===== config.mk =====
export PLATFORM = asap7
export DESIGN_NAME = neuraedge_pe_seq_ctrl_flat
export DESIGN_NICKNAME = d
export VERILOG_FILES = /design/src/rtl/neuraedge_pe_seq_ctrl_pkg.sv /design/src/rtl/neuraedge_pe_seq_ctrl_if.sv /design/src/rtl/neuraedge_pe_seq_ctrl.sv /design/src/flat_wrapper.sv
export SDC_FILE = /design/constraint.sdc
export NUM_CORES = 1
export LEC_CHECK = 0
export ABC_AREA = 1
export BUFFER_PORTS_ARGS = -buffer_cell BUFx2_ASAP7_75t_R
export CAP_MARGIN = 5
export CORE_MARGIN = 1
export CORE_UTILIZATION = 40
export CORNER = BC
export DETAILED_ROUTE_END_ITERATION = 8
export GPL_TIMING_DRIVEN = 0
export HOLD_SLACK_MARGIN = 12.0
export PLACE_DENSITY = 0.7
export SYNTH_ARGS = -nofsm -noshare
export SYNTH_HDL_FRONTEND = slang
export SYNTH_SLANG_ARGS = --single-unit

===== constraint.sdc =====
# times in ps, capacitances in fF
create_clock -name clk -period 170 [get_ports clk]
set_clock_uncertainty 5 [all_clocks]
set_input_delay 8.5 -clock clk [delete_from_list [all_inputs] [get_ports clk]]
set_output_delay 8.5 -clock clk [all_outputs]
set_load 3 [all_outputs]

===== src/rtl/neuraedge_pe_seq_ctrl_pkg.sv =====
// rtl/neuraedge_pe_seq_ctrl_pkg.sv - shared widths and sequencer state encoding
package neuraedge_pe_seq_ctrl_pkg;

  localparam int DEF_DATA_WIDTH   = 8;
  localparam int DEF_WEIGHT_WIDTH = 8;
  localparam int DEF_ACCUM_WIDTH  = 32;
  localparam int DEF_LEN_WIDTH    = 16;

  typedef enum logic [2:0] {
    ST_IDLE   = 3'd0,
    ST_CLEAR  = 3'd1,
    ST_RUN    = 3'd2,
    ST_DRAIN  = 3'd3,
    ST_RESULT = 3'd4
  } seq_state_t;

endpackage


===== src/rtl/neuraedge_pe_seq_ctrl_if.sv =====
// rtl/neuraedge_pe_seq_ctrl_if.sv - command, operand, PE and result signals of the sequencer
interface neuraedge_pe_seq_ctrl_if
  import neuraedge_pe_seq_ctrl_pkg::*;
#(
  parameter int DATA_WIDTH   = DEF_DATA_WIDTH,
  parameter int WEIGHT_WIDTH = DEF_WEIGHT_WIDTH,
  parameter int ACCUM_WIDTH  = DEF_ACCUM_WIDTH,
  parameter int LEN_WIDTH    = DEF_LEN_WIDTH
) ();

  logic                    cmd_valid;
  logic                    cmd_ready;
  logic [LEN_WIDTH-1:0]    cmd_len;
  logic                    cmd_keep;
  logic                    op_valid;
  logic                    op_ready;
  logic [DATA_WIDTH-1:0]   op_data;
  logic [WEIGHT_WIDTH-1:0] op_weight;
  logic                    pe_enable;
  logic                    pe_mac_clear;
  logic                    pe_accumulate_en;
  logic                    pe_data_valid;
  logic [DATA_WIDTH-1:0]   pe_data;
  logic [WEIGHT_WIDTH-1:0] pe_weight;
  logic [ACCUM_WIDTH-1:0]  pe_accum_in;
  logic                    res_valid;
  logic                    res_ready;
  logic [ACCUM_WIDTH-1:0]  res_data;
  logic                    busy;

  modport master (
    output cmd_valid, cmd_len, cmd_keep, op_valid, op_data, op_weight, pe_accum_in, res_ready,
    input  cmd_ready, op_ready, pe_enable, pe_mac_clear, pe_accumulate_en, pe_data_valid,
           pe_data, pe_weight, res_valid, res_data, busy
  );

  modport slave (
    input  cmd_valid, cmd_len, cmd_keep, op_valid, op_data, op_weight, pe_accum_in, res_ready,
    output cmd_ready, op_ready, pe_enable, pe_mac_clear, pe_accumulate_en, pe_data_valid,
           pe_data, pe_weight, res_valid, res_data, busy
  );

endinterface


===== src/rtl/neuraedge_pe_seq_ctrl.sv =====
// rtl/neuraedge_pe_seq_ctrl.sv - dot-product command sequencer for one NeuraEdge PE
module neuraedge_pe_seq_ctrl
  import neuraedge_pe_seq_ctrl_pkg::*;
#(
  parameter int DATA_WIDTH   = DEF_DATA_WIDTH,
  parameter int WEIGHT_WIDTH = DEF_WEIGHT_WIDTH,
  parameter int ACCUM_WIDTH  = DEF_ACCUM_WIDTH,
  parameter int LEN_WIDTH    = DEF_LEN_WIDTH
) (
  input logic                     clk,
  input logic                     rst,
  neuraedge_pe_seq_ctrl_if.slave  sif
);

  seq_state_t             state_q, state_d;
  logic [LEN_WIDTH-1:0]   remaining_q, remaining_d;
  logic [ACCUM_WIDTH-1:0] res_q;
  logic                   force_clear_q;

  logic cmd_ready_c, op_ready_c, pe_enable_c, mac_clear_c, acc_en_c, data_valid_c, res_valid_c;

  always_ff @(posedge clk) begin
    if (rst) begin
      state_q       <= ST_IDLE;
      remaining_q   <= '0;
      res_q         <= '0;
      force_clear_q <= 1'b1;
    end else begin
      state_q     <= state_d;
      remaining_q <= remaining_d;
      if (state_q == ST_DRAIN) res_q <= sif.pe_accum_in;
      if (state_q == ST_CLEAR) force_clear_q <= 1'b0;
    end
  end

  // remaining is only ever decremented in RUN, which is entered with a non-zero count
  always_comb begin
    state_d      = state_q;
    remaining_d  = remaining_q;
    cmd_ready_c  = 1'b0;
    op_ready_c   = 1'b0;
    pe_enable_c  = 1'b0;
    mac_clear_c  = 1'b0;
    acc_en_c     = 1'b0;
    data_valid_c = 1'b0;
    res_valid_c  = 1'b0;
    case (state_q)
      ST_IDLE: begin
        cmd_ready_c = 1'b1;
        if (sif.cmd_valid) begin
          remaining_d = sif.cmd_len;
          if (!sif.cmd_keep || force_clear_q) state_d = ST_CLEAR;
          else if (sif.cmd_len != '0)         state_d = ST_RUN;
          else                                state_d = ST_DRAIN;
        end
      end
      ST_CLEAR: begin
        mac_clear_c = 1'b1;
        state_d     = (remaining_q != '0) ? ST_RUN : ST_DRAIN;
      end
      ST_RUN: begin
        pe_enable_c  = 1'b1;
        acc_en_c     = 1'b1;
        op_ready_c   = 1'b1;
        data_valid_c = sif.op_valid;
        if (sif.op_valid) begin
          remaining_d = remaining_q - LEN_WIDTH'(1);
          if (remaining_q == LEN_WIDTH'(1)) state_d = ST_DRAIN;
        end
      end
      ST_DRAIN:  state_d = ST_RESULT;
      ST_RESULT: begin
        res_valid_c = 1'b1;
        if (sif.res_ready) state_d = ST_IDLE;
      end
      default:   state_d = ST_IDLE;
    endcase
  end

  // every output is forced low for the whole cycle in which rst is asserted
  assign sif.cmd_ready        = cmd_ready_c  & ~rst;
  assign sif.op_ready         = op_ready_c   & ~rst;
  assign sif.pe_enable        = pe_enable_c  & ~rst;
  assign sif.pe_mac_clear     = mac_clear_c  & ~rst;
  assign sif.pe_accumulate_en = acc_en_c     & ~rst;
  assign sif.pe_data_valid    = data_valid_c & ~rst;
  assign sif.pe_data          = rst ? '0 : sif.op_data;
  assign sif.pe_weight        = rst ? '0 : sif.op_weight;
  assign sif.res_valid        = res_valid_c  & ~rst;
  assign sif.res_data         = rst ? '0 : res_q;
  assign sif.busy             = (state_q != ST_IDLE) & ~rst;

endmodule


===== src/flat_wrapper.sv =====
// flat-port wrapper written by rule: the top's interface ports become plain ports
module neuraedge_pe_seq_ctrl_flat import neuraedge_pe_seq_ctrl_pkg::*;
#(
  parameter int DATA_WIDTH   = DEF_DATA_WIDTH,
  parameter int WEIGHT_WIDTH = DEF_WEIGHT_WIDTH,
  parameter int ACCUM_WIDTH  = DEF_ACCUM_WIDTH,
  parameter int LEN_WIDTH    = DEF_LEN_WIDTH
)
  (clk, rst, sif_cmd_valid, sif_cmd_len, sif_cmd_keep, sif_op_valid, sif_op_data, sif_op_weight, sif_pe_accum_in, sif_res_ready, sif_cmd_ready, sif_op_ready, sif_pe_enable, sif_pe_mac_clear, sif_pe_accumulate_en, sif_pe_data_valid, sif_pe_data, sif_pe_weight, sif_res_valid, sif_res_data, sif_busy);
  neuraedge_pe_seq_ctrl_if #(.DATA_WIDTH(DATA_WIDTH), .WEIGHT_WIDTH(WEIGHT_WIDTH), .ACCUM_WIDTH(ACCUM_WIDTH), .LEN_WIDTH(LEN_WIDTH)) sif_i ();
  input logic clk;
  input logic rst;
  input wire logic [$bits(sif_i.cmd_valid)-1:0] sif_cmd_valid;
  input wire logic [$bits(sif_i.cmd_len)-1:0] sif_cmd_len;
  input wire logic [$bits(sif_i.cmd_keep)-1:0] sif_cmd_keep;
  input wire logic [$bits(sif_i.op_valid)-1:0] sif_op_valid;
  input wire logic [$bits(sif_i.op_data)-1:0] sif_op_data;
  input wire logic [$bits(sif_i.op_weight)-1:0] sif_op_weight;
  input wire logic [$bits(sif_i.pe_accum_in)-1:0] sif_pe_accum_in;
  input wire logic [$bits(sif_i.res_ready)-1:0] sif_res_ready;
  output wire logic [$bits(sif_i.cmd_ready)-1:0] sif_cmd_ready;
  output wire logic [$bits(sif_i.op_ready)-1:0] sif_op_ready;
  output wire logic [$bits(sif_i.pe_enable)-1:0] sif_pe_enable;
  output wire logic [$bits(sif_i.pe_mac_clear)-1:0] sif_pe_mac_clear;
  output wire logic [$bits(sif_i.pe_accumulate_en)-1:0] sif_pe_accumulate_en;
  output wire logic [$bits(sif_i.pe_data_valid)-1:0] sif_pe_data_valid;
  output wire logic [$bits(sif_i.pe_data)-1:0] sif_pe_data;
  output wire logic [$bits(sif_i.pe_weight)-1:0] sif_pe_weight;
  output wire logic [$bits(sif_i.res_valid)-1:0] sif_res_valid;
  output wire logic [$bits(sif_i.res_data)-1:0] sif_res_data;
  output wire logic [$bits(sif_i.busy)-1:0] sif_busy;
  assign sif_i.cmd_valid = sif_cmd_valid;
  assign sif_i.cmd_len = sif_cmd_len;
  assign sif_i.cmd_keep = sif_cmd_keep;
  assign sif_i.op_valid = sif_op_valid;
  assign sif_i.op_data = sif_op_data;
  assign sif_i.op_weight = sif_op_weight;
  assign sif_i.pe_accum_in = sif_pe_accum_in;
  assign sif_i.res_ready = sif_res_ready;
  assign sif_cmd_ready = sif_i.cmd_ready;
  assign sif_op_ready = sif_i.op_ready;
  assign sif_pe_enable = sif_i.pe_enable;
  assign sif_pe_mac_clear = sif_i.pe_mac_clear;
  assign sif_pe_accumulate_en = sif_i.pe_accumulate_en;
  assign sif_pe_data_valid = sif_i.pe_data_valid;
  assign sif_pe_data = sif_i.pe_data;
  assign sif_pe_weight = sif_i.pe_weight;
  assign sif_res_valid = sif_i.res_valid;
  assign sif_res_data = sif_i.res_data;
  assign sif_busy = sif_i.busy;
  neuraedge_pe_seq_ctrl #(.DATA_WIDTH(DATA_WIDTH), .WEIGHT_WIDTH(WEIGHT_WIDTH), .ACCUM_WIDTH(ACCUM_WIDTH), .LEN_WIDTH(LEN_WIDTH)) u_core (.clk(clk), .rst(rst), .sif(sif_i));
endmodule

Yosys cells after proc, flatten, opt, wreduce, memory -nomap -nowiden
Index checks and enable logic that the tools add are counted.

word-level totals
  register bits after elaboration = 52
  word-level logic and storage cells = 49

cells by class
  add/subtract/negate cells = 1
  eq/ne operators = 9
  multiplexer cells = 19
  bitwise logic cells = 7
  reduce and logical (&&, ||, !) cells = 9

operator list
  cell                                                   count
  two-way mux 16 bit                                     2
  two-way mux 32 bit                                     1
  case mux 16 bit (2 select lines)                       1
  nonzero test 16 bit                                    2
  == test 16 x 1 -> 1 bit, second input constant         1
  two-way mux 8 bit                                      2
  subtractor 16 x 1 -> 16 bit, second input constant     1
  two-way mux 3 bit                                      5
  case mux 3 bit (5 select lines)                        1
  two-way mux 1 bit                                      7
  bitwise AND 1 bit                                      6
  == test 3 x 2 -> 1 bit, second input constant          2
  inequality test 2 bit, second input constant           3
  AND reduction 4 bit                                    1
  == test 3 x 1 -> 1 bit, second input constant          1
  == test 3 bit, second input constant                   1
  logical NOT 3 bit                                      1
  AND reduction 3 bit                                    1
  nonzero test 3 bit                                     1
  inequality test 2 x 1 -> 1 bit, second input constant  1
  nonzero test 2 bit                                     1
  logical NOT 1 bit                                      1
  logical OR 1 bit                                       1
  inverter 1 bit                                         1

Depth between registers and ports, before layout
Gate-level depths: netlist of run 1.

  depth in word-level cells = 5
  mapped depth = 9
  mapped depth without buffers = 9

Least setup slack after synthesis of run 1
No wires, ideal clock.

  kind = register to register
  start = register u_core.state_q[0]
  end = register u_core.remaining_q[1]
  library setup time = 15.4 ps
  arrival time = 172.2 ps
  required time = 149.6 ps
  slack = -22.6 ps
  cell stages (with the launch flop) = 9
  cell sequence = DFFHQNx1 -> NAND2x2 -> NOR2x2 -> INVx3 -> NOR2x2 -> NOR2x2 -> INVx4 -> AO21x1 -> AOI21x1

between the ends
  longest elaborated chain between the ends = 3
  elaborated cells on any way between the ends = 7
  classes of those cells = 3 x eq/ne; 1 x mux; 3 x reduce/logical

ends and longest elaborated chain
  item                                                                          RTL line                     source
  from (decl)                                                                   neuraedge_pe_seq_ctrl.sv:15  seq_state_t state_q, state_d;
  from (signal assigned)                                                        neuraedge_pe_seq_ctrl.sv:29  state_q <= state_d;
  == test 3 x 2 -> 1 bit or logical NOT 3 bit (tied branches)                   neuraedge_pe_seq_ctrl.sv:47  case (state_q)
  inequality test 2 bit (no source line) or nonzero test 2 bit (tied branches)  -
  AND reduction 3 bit (no source line)                                          -
  to (signal assigned)                                                          neuraedge_pe_seq_ctrl.sv:30  remaining_q <= remaining_d;
  to (decl)                                                                     neuraedge_pe_seq_ctrl.sv:16  logic [LEN_WIDTH-1:0] remaining_q, remaining_d;

Parallel ways exist; a longest one is shown, timed or not.
A chain may end at the register's enable or synchronous reset.

Worst setup path after layout of run 1
  start = register u_core.state_q[0]
  end = output sif_pe_accumulate_en

between the ends
  longest elaborated chain between the ends = 3

ends and longest elaborated chain
  item                    RTL line                     source
  == test 3 x 2 -> 1 bit  neuraedge_pe_seq_ctrl.sv:47
  two-way mux 1 bit       neuraedge_pe_seq_ctrl.sv:47
  bitwise AND 1 bit       neuraedge_pe_seq_ctrl.sv:85  assign sif.pe_accumulate_en = acc_en_c & ~rst;
  to (decl)               flat_wrapper.sv:25           output wire logic [$bits(sif_i.pe_accumulate_en)-1:0] sif_pe_accumulate_en;

Every way passes these cells.

==> flow_summary_export.csv, run 1 <==
group,metric,value,unit
run_status,status,"finished, violations left",
run_status,violations,"setup timing",
power,total_power,2.581,mW
place,post-place-ws,-44.09,ps
logic_synthesis,syn_area,45.13,um^2
job,maxCapViolations,0,
power,power_leakage,50.02,nW
sta,fin_tns_setup,-458.5,ps
power,power_switching,1.076,mW
cells_and_area,nNetsFinal,794,
sta,final-max-slew-violation-count,0,
logic_synthesis,synth_comb_area_leader,"simple AND/OR/NAND/NOR gates",
grt,overflow,0,
cells_and_area,drive_gt1_frac,0.6386,
logic_synthesis,synthTopCellsByArea,"DFFHQNx1, NAND2x1, NOR2x1",
sta,rsz0062_at_grt,"true",
cells_and_area,areaGrowthSynthToFinish,68.98,%
logic_synthesis,synth_seq_cells,52,
critical_path,start_kind,"register",
grt,grt_usage,0.09329,
grt,grt_pass1_vias,4403,
logic_synthesis,synth_compound_area_frac,0.2213,
logic_synthesis,syn-num-nets,443,
clock_tree,clock-sinks,52,
clock_tree,clkTransAtPathRegs,43,ps
floorplanning,row_count,39,
power,p_sw_frac,0.4171,
power,power_frac_clock,0.122,
drt,drt_wl_total,1388,um
drt,ant_nets,0,
cells_and_area,mostFrequentLayoutCell,"BUFx2",
clock_tree,clk_latency,46,ps
cells_and_area,fin_cells,803,
critical_path,endpoint,"sif_pe_accumulate_en",
place,dp_cells,576,
critical_path,reg2reg_to,"u_core.remaining_q[2]$_SDFFE_PP0P_",
power,pwr-share-seq,0.289,
drt,drc,0,
sta,max-slew-margin-rel,0.8427,
clock_tree,cts-root-buf,"BUFx2",
logic_synthesis,synth_top_area_share,0.3360,
logic_synthesis,synth_xor_area_frac,0.007108,
drt,firstDrtPassIters,4,
critical_path,arrival,180,ps
clock_tree,cts_max_path_buffers,2,
logic_synthesis,synth-simple-area-share,0.3683,
drt,routedWlPerCell,1.729,um
drt,vias_per_cell,5.949,
place,port_buffers,125,
sta,fmax,5157,MHz
cells_and_area,layout_common_cells,"BUFx2, NAND2x1, NOR2x1, DFFHQNx1",
critical_path,reg2reg_depth,7,
drt,first_iter_violations,60,
logic_synthesis,synth_cell_type_count,27,
hold_path,hold_path_class,"input port to register",
clock_tree,cts_htree_levels,2,
sta,min_period_over_period,1.141,
sta,setup_slack,-23.90,ps
floorplanning,io_pins,126,
floorplanning,dieWidth,12.62,um
sta,finalSetupViolations,47,
power,p_int,1.504,mW
clock_tree,numCtsBuffers,5,
logic_synthesis,synth_area_per_cell,0.1210,um^2
clock_tree,tritoncts,"built",
floorplanning,floorplan.initialDensity,0.4049,
floorplanning,core,111.5,um^2
grt,grt_pass1_wl,1992,um
critical_path,crit_type,"register to output pin",
critical_path,crit_required,157,ps
logic_synthesis,synthCells,373,
logic_synthesis,ys_seq_area_frac,0.3360,
grt,grt_max_degree,19,
logic_synthesis,synth_top_area_cell,"DFFHQNx1",
drt,vias,4777,
drt,wl_m2,454,um
sta,hold-worst-slack,10.30,ps
drt,top_layer,"M5",
critical_path,r2r_slack,-24,ps
power,ir_worst_vdd,15.22,mV
power,powerDensity,33850,nW/um^2
place,place.gp.congestion,0.5422,
floorplanning,die_area,159.3,um^2
sta,fin_crit,193.9,ps
critical_path,endpoint_kind,"output pin",
power,p_comb_frac,0.590,
logic_synthesis,ys.warnings.count,1,
critical_path,crit_start,"u_core.state_q[0]$_SDFFE_PP0P_",
drt,m4_wirelength,162,um
critical_path,r2r-start,"u_core.state_q[2]$_SDFFE_PP0P_",
logic_synthesis,synth_adder_area_share,0,
place,post-dp-hpwl,825.5,um
drt,m3_length,715,um
sta,worstMarginPinSlew,50.34,ps
sta,finalHoldViolCount,0,
cells_and_area,antennaDiodeCount,0,
floorplanning,die_h,12.62,um
critical_path,critPathMaxFanout,3,
cell type report:
class | count | area (um^2)
buffer | 23 | 2.260
clock buffer | 6 | 0.8019
clock inverter | 2 | 0.4374
fill | 494 | 35.20
inverter | 25 | 1.268
multi-input combinational | 273 | 27.92
sequential | 52 | 15.16
tap | 78 | 2.274
timing repair buffer | 342 | 26.00
timing repair inverter | 2 | 0.1312
worst max-delay path, stage by stage (launching register included):
cell and delay [ps]:
DFFHQNx1 49, NAND2x2 16, NOR2x2 14, BUFx6f 16, AND2x4 14, BUFx3 13, BUFx6f 12
cells by family (layout without fill, tap and decap cells):
group	after synthesis	after routing
AO/OA/AOI/OAI	89	89
XOR/XNOR	2	2
buffers and inverters	49	400
AND/OR/NAND/NOR	181	182
flip-flops	52	52
worst min path at each step:
stage	start	depth (start not counted)	slack (ps)	end
final	sif_op_valid	7	10	u_core.remaining_q[10]$_SDFFE_PP0P_
after global placement	sif_pe_accum_in[7]	2	26	u_core.res_q[7]$_SDFFE_PP0P_
after floorplan	sif_pe_accum_in[0]	1	15	u_core.res_q[0]$_SDFFE_PP0P_
after CTS	sif_pe_accum_in[22]	4	-2	u_core.res_q[22]$_SDFFE_PP0P_
after detailed placement	sif_pe_accum_in[7]	2	26	u_core.res_q[7]$_SDFFE_PP0P_
after global routing	sif_op_valid	7	12	u_core.remaining_q[10]$_SDFFE_PP0P_
flip-flops by register name (all words and copies together), names as in the netlist:
| signal | flops |
|---|---|
| u_core.res_q | 32 |
| u_core.state_q | 3 |
| u_core.force_clear_q | 1 |
| u_core.remaining_q | 16 |
cells in the mapped netlist (all sizes together):
| library cell | n |
|---|---|
| OA21 | 7 |
| NAND3 | 4 |
| AO21 | 17 |
| AND3 | 6 |
| BUF | 24 |
| NAND2 | 76 |
| AND2 | 25 |
| NOR3 | 3 |
| DFFHQN | 52 |
| NOR2 | 63 |
| OR4 | 1 |
| AND4 | 2 |
| INV | 25 |
| XOR2 | 2 |
| AOI21 | 14 |
| OR2 | 1 |
| AOI211 | 3 |
| OAI22 | 1 |
| OAI21 | 15 |
| OA211 | 32 |
per-stage QoR:
| stage | instance area (um^2) | utilization |
|---|---|---|
| after floorplan | 45.49 | - |
| after global placement | 56.88 | 0.5103 |
| after detailed placement | 56.88 | 0.5103 |
| after CTS | 71.18 | 0.6387 |
| after global routing | 76.25 | 0.6842 |
| final | 76.25 | 0.6842 |
routing by layer:
metal  vias to the layer above  GRT usage
M1                        1915          -
M2                        2479     0.1902
M3                         315     0.1919
M4                          68    0.04637
M5                           0    0.02625
M6                           0          0
M7                           -          0
what timing repair did:
action,in CTS,in global routing
resized for setup,51,6
setup buffers,22,6
hold buffers,124,62
setup endpoints to repair,55,55
endpoints found under the hold margin,52,38
pin swaps,11,11
cloned,7,0
power by group through the flow:
stage	clock [mW]	combinational, mW	sequential [mW]
after floorplan	0	0.977	0.758
after global placement	0	1.14	0.765
after detailed placement	0	1.14	0.766
after CTS	0.311	1.44	0.744
after global routing	0.325	1.58	0.752
final	0.314	1.52	0.745
No activity file was read; power rests on OpenSTA's default activity.
==> inputs of run 2 (changes only) <==
RECOVER_POWER = 100   (was default)
==> run 2 against run 1 <==
Effect of this change:
- the flow still finishes with violations (setup timing)
- hold slack improved by 0.084 ps
- die area did not move
- clock-buffer cell count did not move
- global-route usage did not move
- final cell count did not move
- clock power barely moved
==> flow_summary_export.csv, run 2 (synthesis gave the netlist of run 1 again) <==
group,metric,value,unit
drt,ant_nets,0,
sta,fmax,5167,MHz
place,dpl_cell_area,56.88,um^2
cells_and_area,biggestRegsByFlops,"u_core.res_q: 32 flops, u_core.remaining_q: 16 flops, u_core.state_q: 3 flops",
power,pwr-share-seq,0.289,
critical_path,critPathMaxFanout,6,
critical_path,arrival,224,ps
cells_and_area,areaGrowthSynthToFinish,68.95,%
power,power_switching,1.075,mW
power,power_frac_clock,0.122,
floorplanning,io_pins,126,
sta,setup_slack,-23.54,ps
power,powerDensity,33820,nW/um^2
run_status,status,"finished, violations left",
power,p_sw_frac,0.4169,
drt,vias,4761,
grt,grt_pass1_vias,4403,
drt,drc,0,
critical_path,endpoint_kind,"register",
grt,grt_usage,0.09329,
cells_and_area,layout_common_cells,"BUFx2, NAND2x1, NOR2x1, DFFHQNx1, OA211x2",
critical_path,crit_required,200,ps
cells_and_area,fin_cells,803,
job,maxCapViolations,0,
sta,fin_tns_setup,-459.0,ps
critical_path,start_kind,"register",
floorplanning,floorplan.initialDensity,0.4049,
power,ir_worst_vdd,15.21,mV
clock_tree,cts-root-buf,"BUFx2",
clock_tree,clkTransAtPathRegs,42,ps
floorplanning,die_area,159.3,um^2
grt,grt_max_degree,19,
floorplanning,die_h,12.62,um
sta,worstMarginPinSlew,50.06,ps
sta,rsz0062_at_grt,"true",
clock_tree,clk_latency,46,ps
run_status,violations,"setup timing",
place,dp_cells,576,
drt,routedWlPerCell,1.726,um
critical_path,crit_type,"register to register",
cells_and_area,antennaDiodeCount,0,
floorplanning,dieWidth,12.62,um
clock_tree,numCtsBuffers,5,
clock_tree,cts_max_path_buffers,2,
floorplanning,row_count,39,
place,place.gp.congestion,0.5422,
cells_and_area,final_cell_area,76.24,um^2
drt,firstDrtPassIters,4,
clock_tree,cts_htree_levels,2,
cells_and_area,drive_gt1_frac,0.6386,
cells_and_area,largest_register_ffs,32,
grt,overflow,0,
cells_and_area,regMostFlops,"u_core.res_q",
power,power_leakage,49.98,nW
cells_and_area,nNetsFinal,794,
critical_path,reg2reg_depth,7,
hold_path,hold_path_class,"input port to register",
sta,finalSetupViolations,46,
power,p_comb_frac,0.589,
power,p_int,1.503,mW
cells_and_area,mostFrequentLayoutCell,"BUFx2",
sta,max-slew-margin-rel,0.8436,
sta,hold-worst-slack,10.39,ps
place,post-place-ws,-44.09,ps
drt,first_iter_violations,55,
hold_path,hold_depth,7,
clock_tree,tritoncts,"built",
drt,vias_per_cell,5.929,
floorplanning,core,111.5,um^2
sta,min_period_over_period,1.138,
sta,fin_crit,193.5,ps
place,post-dp-hpwl,825.5,um
drt,drt_wl_total,1386,um
place,port_buffers,125,
sta,finalHoldViolCount,0,
grt,grt_pass1_wl,1992,um
clock_tree,clock-sinks,52,
sta,final-max-slew-violation-count,0,
## run 2: path summary, 6_finish.rpt
| kind | startpoint | end | slack, ps |
|---|---|---|---|
| hold / removal | sif_op_valid | u_core.remaining_q[10]$_SDFFE_PP0P_ | 10 |
| hold reg to reg | u_core.force_clear_q$_SDFFE_PP1P_ | u_core.force_clear_q$_SDFFE_PP1P_ | 34 |
| setup / recovery | u_core.state_q[2]$_SDFFE_PP0P_ | u_core.remaining_q[2]$_SDFFE_PP0P_ | -24 |
| setup reg to reg | u_core.state_q[2]$_SDFFE_PP0P_ | u_core.remaining_q[2]$_SDFFE_PP0P_ | -24 |
## run 2: timing repair
item | CTS | global route
gates cloned | 7 | 0
hold buffers | 124 | 62
pin swaps | 11 | 11
setup buffers | 22 | 6
setup endpoints to repair | 55 | 55
gates resized for setup | 51 | 6
endpoints found under the hold margin | 52 | 38
## run 2: per-layer routing
layer	track usage	wire [um]	vias to the layer above
M1	-	-	1915
M3	0.1919	715	303
M4	0.04637	158	68
M6	0	0	0
M5	0.02625	55	0
M2	0.1902	456	2475
M7	0	0	-
## run 2: final cells by class
type,instances,area [um^2]
Sequential cell,52,15.16
Clock inverter,2,0.4374
Timing Repair Buffer,342,25.98
Timing Repair inverter,2,0.1312
Multi-Input combinational cell,273,27.92
Fill cell,495,35.21
Tap cell,78,2.274
Inverter,25,1.268
Clock buffer,6,0.8019
Buffer,23,2.260
## run 2: power by group through the flow
| stage | registers, mW | clock network (mW) | logic (mW) |
|---|---|---|---|
| CTS | 0.744 | 0.311 | 1.44 |
| floorplan | 0.758 | 0 | 0.977 |
| global route | 0.752 | 0.325 | 1.58 |
| global placement | 0.765 | 0 | 1.14 |
| detailed placement | 0.766 | 0 | 1.14 |
| finish | 0.745 | 0.314 | 1.52 |
## run 2: through the flow
stage / power, mW / util
global route: 2.656 / 0.6841
global placement: 1.902 / 0.5103
finish: 2.578 / 0.6841
floorplan: 1.735 / -
detailed placement: 1.908 / 0.5103
CTS: 2.494 / 0.6387
## run 2: critical path, cell delays in order, from the launching register on
cell and delay [ps]:
DFFHQNx1 51, NAND2x2 11, BUFx3 18, AO21x2 26, NOR2x2 22, BUFx6f 18, AO21x1 13, AND3x1 17
==> inputs of run 3 (changes only) <==
--- a/constraint.sdc
+++ b/constraint.sdc
@@ -5,2 +5,2 @@
 set_output_delay 8.5 -clock clk [all_outputs]
-set_load 3 [all_outputs]
+set_load 2 [all_outputs]
==> run 3 against run 2 <==
Effect of this change:
- combinational power about the same
- critical path type unchanged
- sequential power about the same
- the flow still finishes with violations (setup timing)
- clock power about the same
- critical endpoint unchanged
- maximum frequency decreased by 0.26%
- sequential share of layout area about the same
- via count about the same
- largest power group unchanged
==> flow_summary_export.csv, run 3 (synthesis gave the netlist of run 1 again) <==
group,metric,value,unit
clock_tree,clkTransAtPathRegs,41,ps
critical_path,crit_required,200,ps
drt,vias,4758,
drt,m3_length,714,um
drt,first_iter_violations,49,
critical_path,start_kind,"register",
grt,grt_pass1_wl,1992,um
drt,ant_nets,0,
place,post-place-ws,-44.09,ps
floorplanning,io_pins,126,
job,maxCapViolations,0,
place,port_buffers,125,
critical_path,crit_slowest_cell,"DFFHQNx1",
run_status,status,"finished, violations left",
cells_and_area,utilization,0.6832,
cells_and_area,regMostFlops,"u_core.res_q",
critical_path,cp_num_buf_inv,2,
clock_tree,numCtsBuffers,5,
drt,routedWlPerCell,1.727,um
cells_and_area,areaGrowthSynthToFinish,68.72,%
drt,drt_wl_total,1385,um
sta,final-max-slew-violation-count,0,
floorplanning,floorplan.initialDensity,0.4049,
floorplanning,core,111.5,um^2
place,place.gp.congestion,0.5422,
sta,fmax,5154,MHz
floorplanning,die_area,159.3,um^2
cells_and_area,layout_common_cells,"BUFx2, NAND2x1, NOR2x1, DFFHQNx1, OA211x2",
power,power_leakage,49.84,nW
critical_path,endpoint_kind,"register",
cells_and_area,largest_register_ffs,32,
drt,wl_m2,454,um
grt,grt_usage,0.09329,
grt,grt_max_degree,19,
drt,firstDrtPassIters,4,
cells_and_area,biggestRegsByFlops,"u_core.res_q: 32 flops, u_core.remaining_q: 16 flops, u_core.state_q: 3 flops",
sta,max-slew-margin-rel,0.8448,
cells_and_area,drive_gt1_frac,0.6381,
sta,worstMarginPinSlew,49.67,ps
clock_tree,clk_latency,45,ps
floorplanning,row_count,39,
hold_path,hold_path_class,"input port to register",
critical_path,critPathMaxFanout,6,
sta,finalHoldViolCount,0,
clock_tree,cts_htree_levels,2,
power,ir_worst_vdd,15.24,mV
clock_tree,tritoncts,"built",
cells_and_area,nNetsFinal,793,
cells_and_area,antennaDiodeCount,0,
drt,drc,0,
clock_tree,clock-sinks,52,
clock_tree,cts-root-buf,"BUFx2",
drt,vias_per_cell,5.933,
sta,rsz0062_at_grt,"true",
sta,finalSetupViolations,45,
critical_path,crit_family,"flip-flops",
critical_path,arrival,224,ps
clock_tree,cts_max_path_buffers,2,
sta,setup_slack,-24.04,ps
sta,fin_tns_setup,-440.5,ps
sta,min_period_over_period,1.141,
cells_and_area,mostFrequentLayoutCell,"BUFx2",
sta,fin_crit,194.0,ps
critical_path,cp_slowest_stage_delay,51,ps
power,powerDensity,33560,nW/um^2
floorplanning,dieWidth,12.62,um
place,post-dp-hpwl,825.5,um
run_status,violations,"setup timing",
critical_path,crit_chain,"NAND2x2 > BUFx3 > AO21x2 > NOR2x2 > BUFx6f > AO21x1 > AND3x1",
floorplanning,die_h,12.62,um
grt,grt_pass1_vias,4403,
drt,top_layer,"M5",
drt,m4_wirelength,161,um
grt,overflow,0,
critical_path,crit_type,"register to register",
## run 3: final timing paths
check	from	end	slack (ps)	cells past startpoint
worst max-delay path	u_core.state_q[2]$_SDFFE_PP0P_	u_core.remaining_q[2]$_SDFFE_PP0P_	-24	7
worst min-delay path	sif_op_valid	u_core.remaining_q[10]$_SDFFE_PP0P_	14	7
worst max register to register	u_core.state_q[2]$_SDFFE_PP0P_	u_core.remaining_q[2]$_SDFFE_PP0P_	-24	7
worst min register to register	u_core.force_clear_q$_SDFFE_PP1P_	u_core.force_clear_q$_SDFFE_PP1P_	34	1
## run 3: metal layers
metal / vias up / global-route usage
M7: - / 0
M6: 0 / 0
M5: 0 / 0.02625
M4: 65 / 0.04637
M3: 311 / 0.1919
M2: 2469 / 0.1902
M1: 1913 / -
## run 3: timing repair
item,4_1_cts,5_1_grt
endpoints found under the setup margin,55,55
gates resized for setup,52,4
hold endpoints to repair,52,37
hold buffers,124,62
pin swaps,11,9
setup buffers,22,5
gates cloned,7,0
## run 3: worst min-delay path, delay by kind of cell
family          cells  cell delay [ps]
compound gates      3               19
simple gates        1               10
buf+inv             3               40
## run 3: final cells by class
class | instances | area (um^2)
Fill cell | 495 | 35.31
Clock buffer | 6 | 0.8019
Multi-Input combinational cell | 273 | 27.92
Clock inverter | 2 | 0.4374
Buffer | 23 | 2.318
Timing Repair inverter | 2 | 0.1312
Tap cell | 78 | 2.274
Sequential cell | 52 | 15.16
Timing Repair Buffer | 341 | 25.82
Inverter | 25 | 1.268
## run 3: per-stage QoR
stage / power, mW / hold WS (ps) / instance area, um^2 / instances
after floorplan: 1.720 / 14.58 / 45.49 / 373
after global placement: 1.886 / 25.90 / 56.88 / 576
after detailed placement: 1.892 / 25.99 / 56.88 / 576
after CTS: 2.478 / -2.360 / 71.18 / 736
after global routing: 2.634 / 14.39 / 76.14 / 802
final: 2.555 / 13.81 / 76.14 / 802
## run 3: report_power, final
part | leakage (nW) | switching (mW) | internal [mW]
clock network | 0.866 | 0.179 | 0.133
registers | 8.47 | 0.0898 | 0.655
logic | 40.5 | 0.788 | 0.710
total | 49.8 | 1.06 | 1.50
